===== src/rtl/spimaster_if.sv =====
// Byte-transfer handshake and SPI pin bundle between spimaster and its user.
// The master modport is the spimaster side; the slave modport is the controlling/peripheral side.
interface spimaster_if;
  logic       start;
  logic       hold;
  logic [7:0] txdata;
  logic [7:0] rxdata;
  logic       done;
  logic       firstbyte;
  logic       busy;
  logic       sck;
  logic       mosi;
  logic       miso;
  logic       cs;

  modport master (
    input  start, hold, txdata, miso,
    output rxdata, done, firstbyte, busy, sck, mosi, cs
  );

  modport slave (
    output start, hold, txdata, miso,
    input  rxdata, done, firstbyte, busy, sck, mosi, cs
  );
endinterface


===== src/rtl/spimaster.sv =====
// Byte-oriented SPI master, mode 0, with start/busy/done handshake and held multi-byte frames.
// Define SPIMASTER_LSBFIRST_EN to shift LSB first; default is MSB first.
module spimaster #(
  parameter int CLKDIV = 2
) (
  input  logic        clk,
  input  logic        rst,
  spimaster_if.master bus
);

  localparam int CNT_W = $clog2(CLKDIV + 1);

`ifdef SPIMASTER_LSBFIRST_EN
  localparam int TX_BIT = 0;
`else
  localparam int TX_BIT = 7;
`endif

  typedef enum logic [2:0] {
    IDLE,
    SETUP,
    SHIFT_HI,
    SHIFT_LO,
    DONE,
    WAIT,
    HOLDOFF,
    DESELECT
  } state_t;

  state_t           state_q, state_d;
  logic [CNT_W-1:0] cnt_q, cnt_d;
  logic [2:0]       bit_cnt_q, bit_cnt_d;
  logic [7:0]       tx_shift_q, tx_shift_d;
  logic [7:0]       rx_shift_q, rx_shift_d;
  logic             first_q, first_d;
  logic [7:0]       rxdata_q, rxdata_d;
  logic             firstbyte_q, firstbyte_d;
  logic             done_q, done_d;
  logic             busy_q, busy_d;
  logic             sck_q, sck_d;
  logic             mosi_q, mosi_d;
  logic             cs_q, cs_d;

  logic             cnt_last;
  logic [CNT_W-1:0] cnt_inc;
  logic [7:0]       tx_next;
  logic [7:0]       rx_next;

  assign cnt_last = (cnt_q == CNT_W'(CLKDIV - 1));
  assign cnt_inc  = cnt_q + 1'b1;

`ifdef SPIMASTER_LSBFIRST_EN
  assign tx_next = {1'b0, tx_shift_q[7:1]};
  assign rx_next = {bus.miso, rx_shift_q[7:1]};
`else
  assign tx_next = {tx_shift_q[6:0], 1'b0};
  assign rx_next = {rx_shift_q[6:0], bus.miso};
`endif

  always_comb begin
    state_d     = state_q;
    cnt_d       = cnt_q;
    bit_cnt_d   = bit_cnt_q;
    tx_shift_d  = tx_shift_q;
    rx_shift_d  = rx_shift_q;
    first_d     = first_q;
    rxdata_d    = rxdata_q;
    firstbyte_d = firstbyte_q;

    case (state_q)
      IDLE: begin
        if (bus.start) begin
          tx_shift_d = bus.txdata;
          bit_cnt_d  = 3'd0;
          cnt_d      = '0;
          first_d    = 1'b1;
          state_d    = SETUP;
        end
      end

      SETUP: begin
        if (cnt_last) begin
          cnt_d   = '0;
          state_d = SHIFT_HI;
        end else begin
          cnt_d = cnt_inc;
        end
      end

      // Sample miso just before the falling edge; the next mosi bit goes out with it.
      SHIFT_HI: begin
        if (cnt_last) begin
          rx_shift_d = rx_next;
          tx_shift_d = tx_next;
          cnt_d      = '0;
          state_d    = SHIFT_LO;
        end else begin
          cnt_d = cnt_inc;
        end
      end

      SHIFT_LO: begin
        if (cnt_last) begin
          cnt_d = '0;
          if (bit_cnt_q == 3'd7) begin
            rxdata_d    = rx_shift_q;
            firstbyte_d = first_q;
            state_d     = DONE;
          end else begin
            bit_cnt_d = bit_cnt_q + 3'd1;
            state_d   = SHIFT_HI;
          end
        end else begin
          cnt_d = cnt_inc;
        end
      end

      DONE: begin
        cnt_d   = '0;
        state_d = bus.hold ? WAIT : HOLDOFF;
      end

      // A held frame resumes straight into the shift phase; cs never went high.
      WAIT: begin
        if (bus.start) begin
          tx_shift_d = bus.txdata;
          bit_cnt_d  = 3'd0;
          cnt_d      = '0;
          first_d    = 1'b0;
          state_d    = SHIFT_HI;
        end else if (!bus.hold) begin
          cnt_d   = '0;
          state_d = HOLDOFF;
        end
      end

      HOLDOFF: begin
        if (cnt_last) begin
          cnt_d   = '0;
          state_d = DESELECT;
        end else begin
          cnt_d = cnt_inc;
        end
      end

      DESELECT: begin
        if (cnt_last) begin
          cnt_d   = '0;
          state_d = IDLE;
        end else begin
          cnt_d = cnt_inc;
        end
      end

      default: begin
        cnt_d   = '0;
        state_d = IDLE;
      end
    endcase

    // Pins are registered from the next state so they change cleanly on the clock edge.
    done_d = (state_d == DONE);
    sck_d  = (state_d == SHIFT_HI);
    cs_d   = (state_d == IDLE) || (state_d == DESELECT);
    busy_d = !((state_d == IDLE) || (state_d == WAIT));
    mosi_d = 1'b0;
    if ((state_d == SETUP) || (state_d == SHIFT_HI) || (state_d == SHIFT_LO)) begin
      mosi_d = tx_shift_d[TX_BIT];
    end
  end

  always_ff @(posedge clk) begin
    if (rst) begin
      state_q     <= IDLE;
      cnt_q       <= '0;
      bit_cnt_q   <= 3'd0;
      tx_shift_q  <= 8'h00;
      rx_shift_q  <= 8'h00;
      first_q     <= 1'b0;
      rxdata_q    <= 8'h00;
      firstbyte_q <= 1'b0;
      done_q      <= 1'b0;
      busy_q      <= 1'b0;
      sck_q       <= 1'b0;
      mosi_q      <= 1'b0;
      cs_q        <= 1'b1;
    end else begin
      state_q     <= state_d;
      cnt_q       <= cnt_d;
      bit_cnt_q   <= bit_cnt_d;
      tx_shift_q  <= tx_shift_d;
      rx_shift_q  <= rx_shift_d;
      first_q     <= first_d;
      rxdata_q    <= rxdata_d;
      firstbyte_q <= firstbyte_d;
      done_q      <= done_d;
      busy_q      <= busy_d;
      sck_q       <= sck_d;
      mosi_q      <= mosi_d;
      cs_q        <= cs_d;
    end
  end

  assign bus.rxdata    = rxdata_q;
  assign bus.firstbyte = firstbyte_q;
  assign bus.done      = done_q;
  assign bus.busy      = busy_q;
  assign bus.sck       = sck_q;
  assign bus.mosi      = mosi_q;
  assign bus.cs        = cs_q;

endmodule


===== src/flat_wrapper.sv =====
// flat-port wrapper written by rule: the top's interface ports become plain ports
module spimaster_flat 
#(
  parameter int CLKDIV = 2
)
  (clk, rst, bus_start, bus_hold, bus_txdata, bus_miso, bus_rxdata, bus_done, bus_firstbyte, bus_busy, bus_sck, bus_mosi, bus_cs);
  spimaster_if bus_i ();
  input  logic clk;
  input  logic rst;
  input wire logic [$bits(bus_i.start)-1:0] bus_start;
  input wire logic [$bits(bus_i.hold)-1:0] bus_hold;
  input wire logic [$bits(bus_i.txdata)-1:0] bus_txdata;
  input wire logic [$bits(bus_i.miso)-1:0] bus_miso;
  output wire logic [$bits(bus_i.rxdata)-1:0] bus_rxdata;
  output wire logic [$bits(bus_i.done)-1:0] bus_done;
  output wire logic [$bits(bus_i.firstbyte)-1:0] bus_firstbyte;
  output wire logic [$bits(bus_i.busy)-1:0] bus_busy;
  output wire logic [$bits(bus_i.sck)-1:0] bus_sck;
  output wire logic [$bits(bus_i.mosi)-1:0] bus_mosi;
  output wire logic [$bits(bus_i.cs)-1:0] bus_cs;
  assign bus_i.start = bus_start;
  assign bus_i.hold = bus_hold;
  assign bus_i.txdata = bus_txdata;
  assign bus_i.miso = bus_miso;
  assign bus_rxdata = bus_i.rxdata;
  assign bus_done = bus_i.done;
  assign bus_firstbyte = bus_i.firstbyte;
  assign bus_busy = bus_i.busy;
  assign bus_sck = bus_i.sck;
  assign bus_mosi = bus_i.mosi;
  assign bus_cs = bus_i.cs;
  spimaster #(.CLKDIV(CLKDIV)) u_core (.clk(clk), .rst(rst), .bus(bus_i));
endmodule

===== config.mk =====
export PLATFORM = asap7
export DESIGN_NAME = spimaster_flat
export DESIGN_NICKNAME = d
export VERILOG_FILES = /design/src/rtl/spimaster_if.sv /design/src/rtl/spimaster.sv /design/src/flat_wrapper.sv
export SDC_FILE = /design/constraint.sdc
export NUM_CORES = 1
export LEC_CHECK = 0
export BUFFER_PORTS_ARGS = -buffer_cell BUFx2_ASAP7_75t_R
export CAP_MARGIN = 25
export CORE_ASPECT_RATIO = 1.2
export CORE_UTILIZATION = 35
export CORNER = BC
export CTS_CLUSTER_SIZE = 14
export DETAILED_ROUTE_END_ITERATION = 6
export SYNTH_ARGS = -nofsm -noshare
export SYNTH_HDL_FRONTEND = slang
export SYNTH_SLANG_ARGS = --single-unit

===== constraint.sdc =====
# times in ps, capacitances in fF
create_clock -name clk -period 188 [get_ports clk]
set_clock_uncertainty 5 [all_clocks]
set_input_delay 18.8 -clock clk [delete_from_list [all_inputs] [get_ports clk]]
set_output_delay 18.8 -clock clk [all_outputs]
set_load 5 [all_outputs]

===== asap7_excerpts/config.mk =====
# Some lines of asap7/config.mk
# The design's config.mk overrides what is set with ?=.
export DONT_USE_CELLS          = *x1p*_ASAP7* *xp*_ASAP7*
export DONT_USE_CELLS          += SDF* ICG*
export PLACE_DENSITY ?= 0.60
export MIN_ROUTING_LAYER       ?= M2
export MIN_CLK_ROUTING_LAYER   ?= M4
export MAX_ROUTING_LAYER       ?= M7

===== asap7_excerpts/tech.lef =====
# Some lines of asap7/lef/asap7_tech_1x_201209.lef
LAYER M1
  TYPE ROUTING ;
  DIRECTION VERTICAL ;
  PITCH 0.036 ;
  WIDTH 0.018 ;
END M1
LAYER M2
  TYPE ROUTING ;
  DIRECTION HORIZONTAL ;
  WIDTH 0.018 ;
  PITCH 0.045 0.036 ;
END M2
LAYER M3
  TYPE ROUTING ;
  DIRECTION VERTICAL ;
  PITCH 0.036 ;
  WIDTH 0.018 ;
END M3
LAYER M4
  TYPE ROUTING ;
  DIRECTION HORIZONTAL ;
  PITCH 0.048 ;
  WIDTH 0.024 ;
END M4
LAYER M5
  TYPE ROUTING ;
  DIRECTION VERTICAL ;
  PITCH 0.048 ;
  WIDTH 0.024 ;
END M5
LAYER M6
  TYPE ROUTING ;
  DIRECTION HORIZONTAL ;
  PITCH 0.064 ;
  WIDTH 0.032 ;
END M6
LAYER M7
  TYPE ROUTING ;
  DIRECTION VERTICAL ;
  PITCH 0.064 ;
  WIDTH 0.032 ;
  TYPE ROUTING ;
  DIRECTION VERTICAL ;
END M7
# Some lines of asap7/lef/asap7sc7p5t_28_R_1x_220121a.lef
SITE asap7sc7p5t
  CLASS CORE ;
  SIZE 0.054 BY 0.270 ;
END asap7sc7p5t

===== asap7_excerpts/setRC.tcl =====
# Some lines of asap7/setRC.tcl
# kohm/um and fF/um, for estimates until the routed wires are extracted.
set_layer_rc -layer M2 -resistance 4.62311E-02 -capacitance 1.84542E-01
set_layer_rc -layer M3 -resistance 3.63251E-02 -capacitance 1.53955E-01
set_layer_rc -layer M4 -resistance 2.03083E-02 -capacitance 1.89434E-01
set_layer_rc -layer M5 -resistance 1.93005E-02 -capacitance 1.71593E-01
set_layer_rc -layer M6 -resistance 1.18619E-02 -capacitance 1.76146E-01
set_layer_rc -layer M7 -resistance 1.25311E-02 -capacitance 1.47030E-01
set_wire_rc -signal -resistance 3.23151E-02 -capacitance 1.73323E-01
set_wire_rc -clock -resistance 5.13971E-02 -capacitance 1.44549E-01

===== asap7_excerpts/cells.lib =====
/* Parts of the Liberty data used for synthesis and timing (excerpt, values as in the source). It
   holds, for a selection of cell families, the type with the most instances after synthesis of the
   first run. It also covers part of the worst setup path after layout of the first run. Some of
   that path's arcs have their delay table, in full. Of an arc's conditions, only those that set its
   delay on the path are kept. All files have the units and conditions of the first. Everything else
   is left out. */
/* asap7/lib/NLDM/asap7sc7p5t_AO_RVT_FF_nldm_211120.lib.gz */
library (asap7sc7p5t_AO_RVT_FF_nldm_211120) {
  delay_model : table_lookup;
  capacitive_load_unit (1,ff);
  leakage_power_unit : "1pW";
  time_unit : "1ps";
  voltage_unit : "1V";
  input_threshold_pct_fall : 50;
  input_threshold_pct_rise : 50;
  nom_temperature : 0;
  nom_voltage : 0.77;
  output_threshold_pct_fall : 50;
  output_threshold_pct_rise : 50;
  slew_lower_threshold_pct_fall : 10;
  slew_lower_threshold_pct_rise : 10;
  slew_upper_threshold_pct_fall : 90;
  slew_upper_threshold_pct_rise : 90;
  operating_conditions (PVT_0P77V_0C) {
    process : 1;
    temperature : 0;
    voltage : 0.77;
  }
  lu_table_template (delay_template_7x7_x1) {
    variable_1 : input_net_transition;
    variable_2 : total_output_net_capacitance;
  }
  cell (AOI22x1_ASAP7_75t_R) {
    area : 0.1458;
    pin (Y) {
      direction : output;
      function : "(!A1 * !B1) + (!A1 * !B2) + (!A2 * !B1) + (!A2 * !B2)";
      max_capacitance : 46.08;
      timing () {
        related_pin : "A2";
        timing_sense : negative_unate;
        timing_type : combinational;
        when : "(A1 * !B1 * B2)";
        cell_rise (delay_template_7x7_x1) {
          index_1 ("5, 10, 20, 40, 80, 160, 320");
          index_2 ("0.72, 1.44, 2.88, 5.76, 11.52, 23.04, 46.08");
          values ( \
            "8.3588, 10.314, 14.0665, 21.452, 36.1019, 65.2797, 123.576", \
            "9.84388, 11.6912, 15.4806, 22.9356, 37.6025, 66.7797, 125.049", \
            "12.3143, 14.6556, 18.6225, 25.9836, 40.6921, 69.8301, 128.122", \
            "15.7947, 18.8215, 23.9511, 32.3951, 47.1632, 76.4916, 134.293", \
            "20.6173, 24.5355, 31.0915, 42.2538, 59.7625, 89.0254, 146.912", \
            "27.6393, 32.6268, 41.1018, 55.6657, 78.5849, 114.418, 173.787", \
            "38.2919, 44.5603, 55.6535, 73.7382, 104.24, 150.652, 223.837" \
          );
        }
      }
    }
    pin (A1) {
      direction : input;
      capacitance : 1.19891;
    }
    pin (A2) {
      direction : input;
      capacitance : 1.33496;
    }
    pin (B1) {
      direction : input;
      capacitance : 1.10319;
    }
    pin (B2) {
      direction : input;
      capacitance : 1.24856;
    }
  }
}
/* asap7/lib/NLDM/asap7sc7p5t_INVBUF_RVT_FF_nldm_220122.lib.gz */
library (asap7sc7p5t_INVBUF_RVT_FF_nldm_211120) {
  cell (INVx1_ASAP7_75t_R) {
    area : 0.04374;
    leakage_power () {
      value : 32.6162;
    }
    pin (Y) {
      direction : output;
      function : "!A";
      max_capacitance : 46.08;
    }
    pin (A) {
      direction : input;
      capacitance : 0.683716;
    }
  }
}
/* asap7/lib/NLDM/asap7sc7p5t_OA_RVT_FF_nldm_211120.lib.gz */
library (asap7sc7p5t_OA_RVT_FF_nldm_211120) {
  cell (OA211x2_ASAP7_75t_R) {
    area : 0.11664;
    leakage_power () {
      value : 109.87;
    }
    pin (Y) {
      direction : output;
      function : "(A1 * B * C) + (A2 * B * C)";
      max_capacitance : 92.16;
    }
    pin (A1) {
      direction : input;
      capacitance : 0.541166;
    }
    pin (A2) {
      direction : input;
      capacitance : 0.570419;
    }
    pin (B) {
      direction : input;
      capacitance : 0.437017;
    }
    pin (C) {
      direction : input;
      capacitance : 0.447261;
    }
  }
}
/* asap7/lib/NLDM/asap7sc7p5t_SIMPLE_RVT_FF_nldm_211120.lib.gz */
library (asap7sc7p5t_SIMPLE_RVT_FF_nldm_250407) {
  lu_table_template (delay_template_7x7) {
    variable_1 : input_net_transition;
    variable_2 : total_output_net_capacitance;
  }
  cell (AND2x2_ASAP7_75t_R) {
    area : 0.08748;
    pin (Y) {
      direction : output;
      function : "(A * B)";
      max_capacitance : 92.16;
      timing () {
        related_pin : "A";
        timing_sense : positive_unate;
        timing_type : combinational;
        cell_fall (delay_template_7x7) {
          index_1 ("5, 10, 20, 40, 80, 160, 320");
          index_2 ("1.44, 2.88, 5.76, 11.52, 23.04, 46.08, 92.16");
          values ( \
            "14.7889, 17.0451, 20.8803, 27.86, 41.3652, 68.1907, 121.715", \
            "16.4898, 18.7461, 22.5859, 29.5735, 43.0813, 69.8785, 123.438", \
            "19.8157, 22.0731, 25.917, 32.9184, 46.4411, 73.2667, 126.787", \
            "25.0816, 27.4386, 31.3662, 38.4146, 51.9648, 78.7589, 132.277", \
            "32.54, 35.0937, 39.1746, 46.3279, 59.9448, 86.7175, 140.217", \
            "43.3031, 46.1448, 50.5439, 57.8752, 71.442, 98.2539, 151.8", \
            "59.4116, 62.6412, 67.507, 75.2738, 89.032, 115.719, 169.205" \
          );
        }
      }
    }
    pin (A) {
      direction : input;
      capacitance : 0.565527;
    }
    pin (B) {
      direction : input;
      capacitance : 0.577011;
    }
  }
  cell (NOR2x1_ASAP7_75t_R) {
    area : 0.08748;
    pin (Y) {
      direction : output;
      function : "(!A * !B)";
      max_capacitance : 46.08;
      timing () {
        related_pin : "B";
        timing_sense : negative_unate;
        timing_type : combinational;
        cell_fall (delay_template_7x7) {
          index_1 ("5, 10, 20, 40, 80, 160, 320");
          index_2 ("0.72, 1.44, 2.88, 5.76, 11.52, 23.04, 46.08");
          values ( \
            "5.76459, 7.58798, 11.061, 17.8188, 31.1867, 57.8425, 111.108", \
            "7.09374, 9.07232, 12.5792, 19.3799, 32.7821, 59.4597, 112.744", \
            "8.81029, 11.4265, 15.6103, 22.5113, 35.9617, 62.696, 115.993", \
            "11.1162, 14.5169, 20.0074, 28.5541, 42.3803, 69.1332, 122.453", \
            "14.1667, 18.6409, 25.8586, 37.1815, 54.4579, 82.1005, 135.469", \
            "18.2503, 24.149, 33.5791, 48.4299, 71.3225, 106.142, 161.47", \
            "23.5388, 31.4111, 43.8414, 63.4648, 93.5587, 139.744, 209.659" \
          );
        }
      }
    }
    pin (A) {
      direction : input;
      capacitance : 1.08944;
    }
    pin (B) {
      direction : input;
      capacitance : 1.10419;
    }
  }
}
/* asap7/lib/NLDM/asap7sc7p5t_SEQ_RVT_FF_nldm_220123.lib */
library (asap7sc7p5t_SEQ_RVT_FF_nldm_220123) {
  cell (DFFHQNx1_ASAP7_75t_R) {
    area : 0.2916;
    leakage_power () {
      value : 150.698;
    }
    pin (QN) {
      direction : output;
      function : "IQN";
      max_capacitance : 46.08;
    }
    pin (CLK) {
      direction : input;
      capacitance : 0.52201;
    }
    pin (D) {
      direction : input;
      capacitance : 0.62135;
    }
    ff (IQN,IQNN) {
      clocked_on : "CLK";
      next_state : "!D";
    }
  }
}

### Word level (Yosys, flattened, before mapping)

Cells that the tools add are included.
W data, S select, Z words.

| word-level totals | value |
|---|---|
| bits in registers | 39 |
| input port bits | 13 |
| output and inout port bits | 14 |
| logic and storage cells | 84 |

| cells by class | value |
|---|---|
| add/subtract/negate cells | 2 |
| eq/ne operators | 22 |
| multiplexer cells | 26 |
| bitwise gates (word level) | 1 |
| reductions and logical operators | 19 |

Operator list:

| cell | number |
|---|---|
| $mux W3 | 12 |
| $eq A3 B3 Y1 const B | 8 |
| $pmux W3 S8 | 1 |
| $mux W8 | 2 |
| $pmux W8 S2 | 1 |
| $eq A3 B2 Y1 const B | 4 |
| $mux W2 | 5 |
| $reduce_and A3 Y1 | 3 |
| $pmux W2 S4 | 1 |
| $eq A3 B1 Y1 const B | 2 |
| $logic_not A3 Y1 | 2 |
| $ne A2 B1 Y1 const B | 3 |
| $ne A2 B2 Y1 const B | 3 |
| $pmux W3 S2 | 1 |
| $reduce_bool A2 Y1 | 3 |
| $reduce_or A5 Y1 | 1 |
| $logic_or A1 B1 Y1 | 4 |
| $reduce_and A2 Y1 | 2 |
| $reduce_and A4 Y1 | 1 |
| $reduce_or A2 Y1 | 2 |
| $add A3 B1 Y3 const B | 1 |
| $ne A3 B3 Y1 const B | 1 |
| $add A2 B1 Y2 const B | 1 |
| $eq A2 B1 Y1 const B | 1 |
| other kinds (4) | 5 |

### Logic depth before layout (Yosys ltp)

Gate-level depths: netlist of the first run.

| logic depth | value |
|---|---|
| word-level depth | 9 |
| mapped depth | 7 |
| gate-level depth less buffers | 5 |

### Least setup slack after synthesis of the first run

Ideal clock, no wire load.

| path | value |
|---|---|
| path kind | reg2reg |
| start | register u_core.cnt_q[1] |
| end | register u_core.firstbyte_q (netlist: u_core.bus.firstbyte) |
| setup time | 15.2 ps |
| arrival time | 164.2 ps |
| required time | 167.8 ps |
| setup slack | 3.6 ps |
| cell stages (with the launch flop) | 6 |
| buffers on the path | 1 |
| period minus slack after synthesis | 184.4 ps |
| cell sequence | DFFHQNx1 > INVx1 > OR5x1 > NOR2x1 > BUFx3 > OA211x2 |

| on the way | value |
|---|---|
| word-level cells in the longest chain between the ends | 2 |

Ends and longest elaborated chain:

| what | line | text |
|---|---|---|
| from (decl) | spimaster.sv:31 | `logic [CNT_W-1:0] cnt_q, cnt_d;` |
| from (signal assigned) | spimaster.sv:189 | `cnt_q <= cnt_d;` |
| $eq A2 B1 Y1 | spimaster.sv:49 | `assign cnt_last = (cnt_q == CNT_W'(CLKDIV - 1));` |
| $reduce_and A3 Y1 (no line) | - |  |
| to (signal assigned) | spimaster.sv:195 | `firstbyte_q <= firstbyte_d;` |
| to (decl) | spimaster.sv:37 | `logic firstbyte_q, firstbyte_d;` |

No other way between the ends.
A chain may end at the register's enable or synchronous reset.

### Worst setup path after layout of the first run

| path | value |
|---|---|
| start | register u_core.state_q[0] |
| end | register u_core.tx_shift_q[4] |

| on the way | value |
|---|---|
| word-level cells in the longest chain between the ends | 4 |
| elaborated cells on any way between the ends | 9 |
| those cells by class | 4 x eq/ne; 1 x mux; 4 x reduce/logical |

Ends and longest elaborated chain:

| what | line | text |
|---|---|---|
| from (decl) | spimaster.sv:30 | `state_t state_q, state_d;` |
| from (signal assigned) | spimaster.sv:188 | `state_q <= state_d;` |
| $eq A3 B3 Y1 / $logic_not A3 Y1 (equally long branches) | spimaster.sv:70 | `case (state_q)` |
| $reduce_or A2 Y1 (no line) | - |  |
| $ne A2 B1 Y1 (no line) / $reduce_bool A2 Y1 (equally long branches) | - |  |
| $reduce_and A3 Y1 (no line) | - |  |
| to (signal assigned) | spimaster.sv:191 | `tx_shift_q <= tx_shift_d;` |
| to (decl) | spimaster.sv:33 | `logic [7:0] tx_shift_q, tx_shift_d;` |

Several ways; a longest one is shown, not always the timed one.

### Use of the excerpt's cells after synthesis of the first run

Cells by type:

| cell | number | area (um^2) |
|---|---|---|
| DFFHQNx1 | 39 | 11.372 |
| INVx1 | 35 | 1.531 |
| OA211x2 | 20 | 2.333 |
| NOR2x1 | 14 | 1.225 |
| AOI22x1 | 7 | 1.021 |
| AND2x2 | 7 | 0.612 |
| types not in the excerpt (25) | 89 | 9.317 |
| total | 211 | 27.410 |

### Cell delays on the worst setup path of the routed design of the first run

Extracted parasitics: loads include the wires, and delays are computed at the effective capacitance, not at the whole load.

| start of the path | value |
|---|---|
| path kind | reg2reg |
| clock arrival at the launching flip-flop | 40.2 ps |

Arc by arc:

| cell | pins | edges | input wire delay (ps) | input transition (ps) | output load (fF) | arc delay (ps) | output arrival (ps) |
|---|---|---|---|---|---|---|---|
| DFFHQNx2 | CLK to QN | rise to fall | 0.0 | 30.0 | 6.52 | 57.7 | 97.9 |
| AND2x2 | A to Y | fall to fall | 0.7 | 31.5 | 2.13 | 23.9 | 122.5 |
| OA211x2 | A2 to Y | fall to fall | 0.2 | 9.7 | 4.77 | 28.9 | 151.5 |
| BUFx3 | A to Y | fall to fall | 0.8 | 20.8 | 10.13 | 24.4 | 176.7 |
| AOI22x1 | A2 to Y | fall to rise | 1.5 | 22.0 | 0.76 | 12.8 | 191.0 |
| OA21x2 | B to Y | rise to rise | 0.1 | 14.5 | 1.14 | 17.4 | 208.5 |
| NOR2x1 | B to Y | rise to fall | 0.1 | 7.9 | 0.69 | 6.4 | 215.0 |

| end of the path | value |
|---|---|
| arrival time | 215.1 ps |
| required time | 221.5 ps |
| setup slack | 6.4 ps |

==> results of run 1 <==
## final timing paths
path	depth (start not counted)	slack [ps]	from	to
max reg2reg	6	6	u_core.state_q[0]	u_core.tx_shift_q[4]
min	3	3	bus_miso	u_core.rx_shift_q[0]
min reg2reg	2	40	u_core.tx_shift_q[7]	u_core.tx_shift_q[7]
max	6	6	u_core.state_q[0]	u_core.tx_shift_q[4]
## cells in the mapped netlist (all sizes together), types with 4 or more instances
| master | number |
|---|---|
| OR3 | 11 |
| OA21 | 12 |
| INV | 37 |
| NAND2 | 17 |
| AND3 | 7 |
| BUF | 12 |
| OR2 | 4 |
| AO21 | 4 |
| AOI22 | 7 |
| DFFHQN | 39 |
| AOI21 | 4 |
| NOR2 | 14 |
| OA211 | 20 |
| AND2 | 7 |
## final cells by class
class / count / area share [%]
clock inverters: 2 / 0.4297
flip-flops and latches: 39 / 33.56
clock buffers: 6 / 2.364
well taps: 70 / 6.016
inverters: 37 / 5.071
multi-input cells: 123 / 38.89
repair buffers: 57 / 13.67
## what timing repair did
action / in CTS / in global routing
endpoints found under the setup margin: 0 / 8
setup buffers: 0 / 0
resized for setup: 0 / 1
hold endpoints to repair: 9 / 0
hold buffers: 10 / 0
## layout by cell type, fill, tap and decap left out, types with 7 or more instances in the layout
cell      count
NOR2x1       14
OA211x2      20
AOI22x1       7
DFFHQNx1     38
OR3x1        10
BUFx3        18
AND2x2        7
INVx1        35
BUFx2        41
OA21x2       12
AND3x1        7
NAND2x1      17
## power by group
| part | switching [mW] | leakage, nW | total (mW) | internal (mW) |
|---|---|---|---|---|
| Sequential | 0.00827 | 6.41 | 0.335 | 0.327 |
| Clock | 0.117 | 0.772 | 0.230 | 0.113 |
| Combinational | 0.0538 | 15.1 | 0.106 | 0.0524 |
| Total | 0.179 | 22.3 | 0.671 | 0.492 |
## state kept, by name (all words and copies together), names as in the netlist
name / flops
u_core.first_q: 1
u_core.bus.cs: 1
u_core.tx_shift_q: 8
u_core.rx_shift_q: 8
u_core.cnt_q: 2
u_core.bit_cnt_q: 3
u_core.bus.rxdata: 8
u_core.bus.busy: 1
u_core.bus.firstbyte: 1
u_core.bus.done: 1
u_core.bus.sck: 1
u_core.state_q: 3
u_core.bus.mosi: 1
## tightest hold or removal path, cell delays in order
cell and delay (ps):
BUFx2 10, BUFx2 12, OA211x2 21
## metal layers
layer	global-route usage (%)	routed length (µm)	vias to the layer above
M1	-	-	814
M2	10.61	194	1049
M3	10.56	232	70
M4	2.101	33	15
M5	1.743	14	0
M6	0	0	0
M7	0	0	-
## kinds of logic (layout without fill, tap and decap cells)
family                 count (synthesis)  after routing  share of synthesized area [%]
DFF                                   39             39                          41.49
buffers and inverters                 49            102                          10.37
AOI/OAI and AO/OA                     55             55                          24.84
and+or+nand+nor                       68             68                          23.30
==> out/summary.txt, run 1 <==
outcome -> completed
dpl hpwl -> 349.9 µm
die width -> 10.08 µm
H-tree Lvls -> 2
Post-Layout Cell Count -> 334
DIE AREA -> 117.9 µm²
Min-Delay Path Class -> input port to register
share of layout cells above drive strength 1 -> 43.56%
Synth Cell Area -> 27.41 µm²
post-synth cell types -> 31
Lkg Pwr -> 22.27 nW
Synth Area per Inst -> 0.1299 µm²
Final Max Tran Viols -> 0
post-layout instance area -> 33.93 µm²
ANT cells -> 0
post-synthesis sequential area ratio -> 41.49%
Req. time, crit path -> 221 ps
CP endpoint kind -> register
drt drc -> 0
synth-to-layout area growth -> 23.78%
first-pass GRT wire length -> 780 µm
pre-CTS setup slack -> 1.587 ps
DRT iter0 DRCs -> 37
Max-slew headroom -> 66.58%
Sum Neg Setup Slack -> 0 ps
register area -> 11.39 µm²
syn_nets -> 224
Max-Cap Viols -> 0
vias per inst -> 5.832
clock latency on the worst-skew pair -> 40 ps
Final Hold Vio Count -> 0
cts bufs inserted -> 5
Root Buffer -> BUFx2
startpoint type of the worst setup path -> register
cell family with most CP delay -> compound AO/OA/AOI/OAI gates
synth warn -> 1
PortBufs -> 26
Synth area leader -> DFFHQNx1
area occupied by multi-input gates -> 13.19 µm²
post-route minimum period -> 181.6 ps
critical path class -> register to register
io pins -> 27
CTS Buffer Depth -> 2
DR pass1 iterations -> 3
dpl cells -> 316
# rows -> 35
WHS -> 2.733 ps
GP Congestion -> 0.5283
overall power -> 0.6709 mW
CP arrival -> 215 ps
final wirelength -> 475 µm
Power Density -> 19770 mW/mm²
Final Util -> 44.62%
period utilization -> 96.59%
remaining global-route overflow -> 0
final setup violation count -> 0
FF+latch count, synth -> 39
DIE HEIGHT -> 11.69 µm
Cell Chain, Critical Path -> AND2x2 > OA211x2 > BUFx3 > AOI22x1 > OA21x2 > NOR2x1
TritonCTS clock tree -> built
CP Buf/Inv Count -> 1
routed len/inst -> 1.422 µm
# fillers -> 399
All-Layer GR Usage -> 5.136%
Yosys top cell area share -> 41.49%
Vias -> 1948
Clock transition at path regs -> 30 ps
vias in the first global route -> 1830
Least-Margin Pin Slew -> 107.0 ps
Main synth FF type -> DFFHQNx1
Nets -> 276
dpl cell area -> 32.24 µm²
post-detailed-route count of antenna-violating nets -> 0
critical path's largest stage delay -> 58 ps
Num Clock Sinks -> 39
RSZ-0062 raised after global routing -> false
Worst VDD drop -> 4255 µV
Gate Count Post-Synth -> 211
Final WS setup -> 6.406 ps
worst-path fanout max -> 7
top cells by area, synth -> DFFHQNx1 41%, OA211x2 8.5%, INVx1 5.6%
Initial Utilization -> 36.05%
FMAX -> 5507 MHz
CP max stage cell -> DFFHQNx2
Synth async-reset ratio -> 0%
pin count of the biggest net entering global routing -> 25
Core ar. -> 76.03 µm²
Power figures use the tool's default switching activity.
==> run 2: changes to the inputs <==
--- a/config.mk
+++ b/config.mk
@@ -8,10 +8,11 @@
 export BUFFER_PORTS_ARGS = -buffer_cell BUFx2_ASAP7_75t_R
 export CAP_MARGIN = 25
 export CORE_ASPECT_RATIO = 1.2
-export CORE_UTILIZATION = 35
+export CORE_UTILIZATION = 52
 export CORNER = BC
 export CTS_CLUSTER_SIZE = 14
 export DETAILED_ROUTE_END_ITERATION = 6
+export PLACE_DENSITY = 0.77
 export SYNTH_ARGS = -nofsm -noshare
 export SYNTH_HDL_FRONTEND = slang
 export SYNTH_SLANG_ARGS = --single-unit
==> out/summary.txt, run 2 (same netlist as run 1, synthesis figures left out) <==
die width -> 8.627 µm
# rows -> 29
M2 WL -> 174 µm
pre-CTS setup slack -> -2.178 ps
flop-to-flop setup slack -> 5 ps
final setup violation count -> 0
RSZ-0062 raised after global routing -> false
share of layout cells above drive strength 1 -> 43.30%
DIE AREA -> 85.86 µm²
Core ar. -> 51.58 µm²
Final Hold Vio Count -> 0
CTS Buffer Depth -> 2
Req. time, crit path -> 212 ps
Initial Utilization -> 53.14%
DR pass1 iterations -> 3
Least-Margin Pin Slew -> 102.1 ps
final wirelength -> 454 µm
outcome -> completed
post-route minimum period -> 183.4 ps
startpoint type of the worst setup path -> register
Power Density -> 19140 mW/mm²
Lkg Pwr -> 21.73 nW
HP Start -> bus_txdata[7]
GP Congestion -> 0.5134
Clk pwr share -> 30.6%
vias in the first global route -> 1838
worst flop-to-flop path startpoint -> u_core.state_q[2]
uppermost routed layer -> M5
length in cells of the worst reg-to-reg path -> 5
TritonCTS clock tree -> built
remaining global-route overflow -> 0
worst-path fanout max -> 9
Nets -> 273
routed len/inst -> 1.423 µm
DRT iter0 DRCs -> 80
H-tree Lvls -> 2
Final WS setup -> 4.580 ps
M4 routed WL -> 32 µm
drt drc -> 0
cts bufs inserted -> 5
WHS -> 2.437 ps
period utilization -> 97.56%
Hold EP -> u_core.tx_shift_q[7]
synth-to-layout area growth -> 20.75%
DIE HEIGHT -> 9.952 µm
Seq pwr share -> 52.7%
CP arrival -> 207 ps
Root Buffer -> BUFx2
post-detailed-route count of antenna-violating nets -> 0
Final Max Tran Viols -> 0
most common cell after layout, fill and taps aside -> BUFx2
highest-count cells in the layout ignoring fill and taps -> 40 x BUFx2, 37 x DFFHQNx1, 35 x INVx1
Max-slew headroom -> 68.08%
Sum Neg Setup Slack -> 0 ps
first-pass GRT wire length -> 777 µm
CP endpoint kind -> register
sw frac -> 26.51%
vias per inst -> 5.796
Psw -> 0.1679 mW
Min-Delay Path Class -> input port to register
pin count of the biggest net entering global routing -> 25
All-Layer GR Usage -> 6.956%
critical path class -> register to register
cell-internal power -> 0.4655 mW
Num Clock Sinks -> 39
Max-Cap Viols -> 0
hold depth -> 4
part of the power in combinational logic -> 16.7%
io pins -> 27
Clock transition at path regs -> 26 ps
Vias -> 1849
worst r2r dst -> u_core.bit_cnt_q[0]
FMAX -> 5452 MHz
wire length on M3 -> 235 µm
Worst VDD drop -> 3821 µV
dpl hpwl -> 338.6 µm
PortBufs -> 26
ANT cells -> 0
clock latency on the worst-skew pair -> 39 ps
# fillers -> 275
run 2: changes by cell type in the layout (fill, tap and decap cells not counted):
cell      delta
DFFHQNx1     -1
BUFx6f       -2
DFFHQNx2     +1
BUFx2        -1
BUFx4f       +2
BUFx3        -1
BUFx12       +1
INVx3        -1
BUFx24       -1
run 2: what timing repair did:
action / in CTS / in global routing
setup buffers: 0 / 3
endpoints found under the hold margin: 9 / 0
cloned: 0 / 0
gates resized for setup: 2 / 1
hold buffers: 9 / 0
setup endpoints to repair: 7 / 7
run 2: metal layers:
layer | vias to the layer above | global-route usage, %
M1 | 808 | -
M7 | - | 0
M5 | 0 | 2.553
M2 | 959 | 13.98
M3 | 69 | 14.46
M4 | 13 | 2.796
M6 | 0 | 0
run 2: worst max path at each step:
stage | start | end | slack (ps) | cells after the start
final | u_core.state_q[2] | u_core.bit_cnt_q[0] | 5 | 5
after global routing | u_core.state_q[2] | u_core.tx_shift_q[2] | 0.5 | 6
after CTS | u_core.state_q[1] | u_core.tx_shift_q[2] | 2 | 6
after detailed placement | u_core.state_q[1] | u_core.tx_shift_q[2] | -2 | 6
after global placement | u_core.state_q[1] | u_core.tx_shift_q[3] | 0.9 | 6
after floorplan | u_core.cnt_q[1] | u_core.bus.firstbyte | 4 | 5
run 2: cell type report:
cell class,count,area [µm²],area share (%)
clock inverters,1,0.07290,0.2203
well taps,58,1.691,5.110
repair buffers,54,4.301,13.00
clock buffers,7,0.7144,2.159
multi-input cells,123,13.19,39.87
flip-flops and latches,39,11.40,34.45
inverters,37,1.720,5.198
run 2: critical path, cell delays in order, from the launching register on:
cell and delay, ps:
DFFHQNx2 57, AND2x2 22, OA211x2 30, BUFx4f 23, OR3x1 24, AOI21x1 9
run 2: power groups by stage:
stage	clock network (mW)	registers [mW]	logic, mW
floorplan	0	0.345	0.0815
global placement	0	0.346	0.0985
detailed placement	0	0.346	0.0993
CTS	0.196	0.334	0.103
global route	0.205	0.335	0.111
finish	0.194	0.334	0.106
run 2: through the flow:
| step | cell area [µm²] | utilization, % | cells | total power, mW |
|---|---|---|---|---|
| after floorplan | 27.41 | - | 211 | 0.4264 |
| after global placement | 31.33 | 60.74 | 299 | 0.4448 |
| after detailed placement | 31.33 | 60.74 | 299 | 0.4457 |
| after CTS | 32.81 | 63.60 | 316 | 0.6331 |
| after global routing | 33.10 | 64.16 | 319 | 0.6504 |
| final | 33.10 | 64.16 | 319 | 0.6335 |
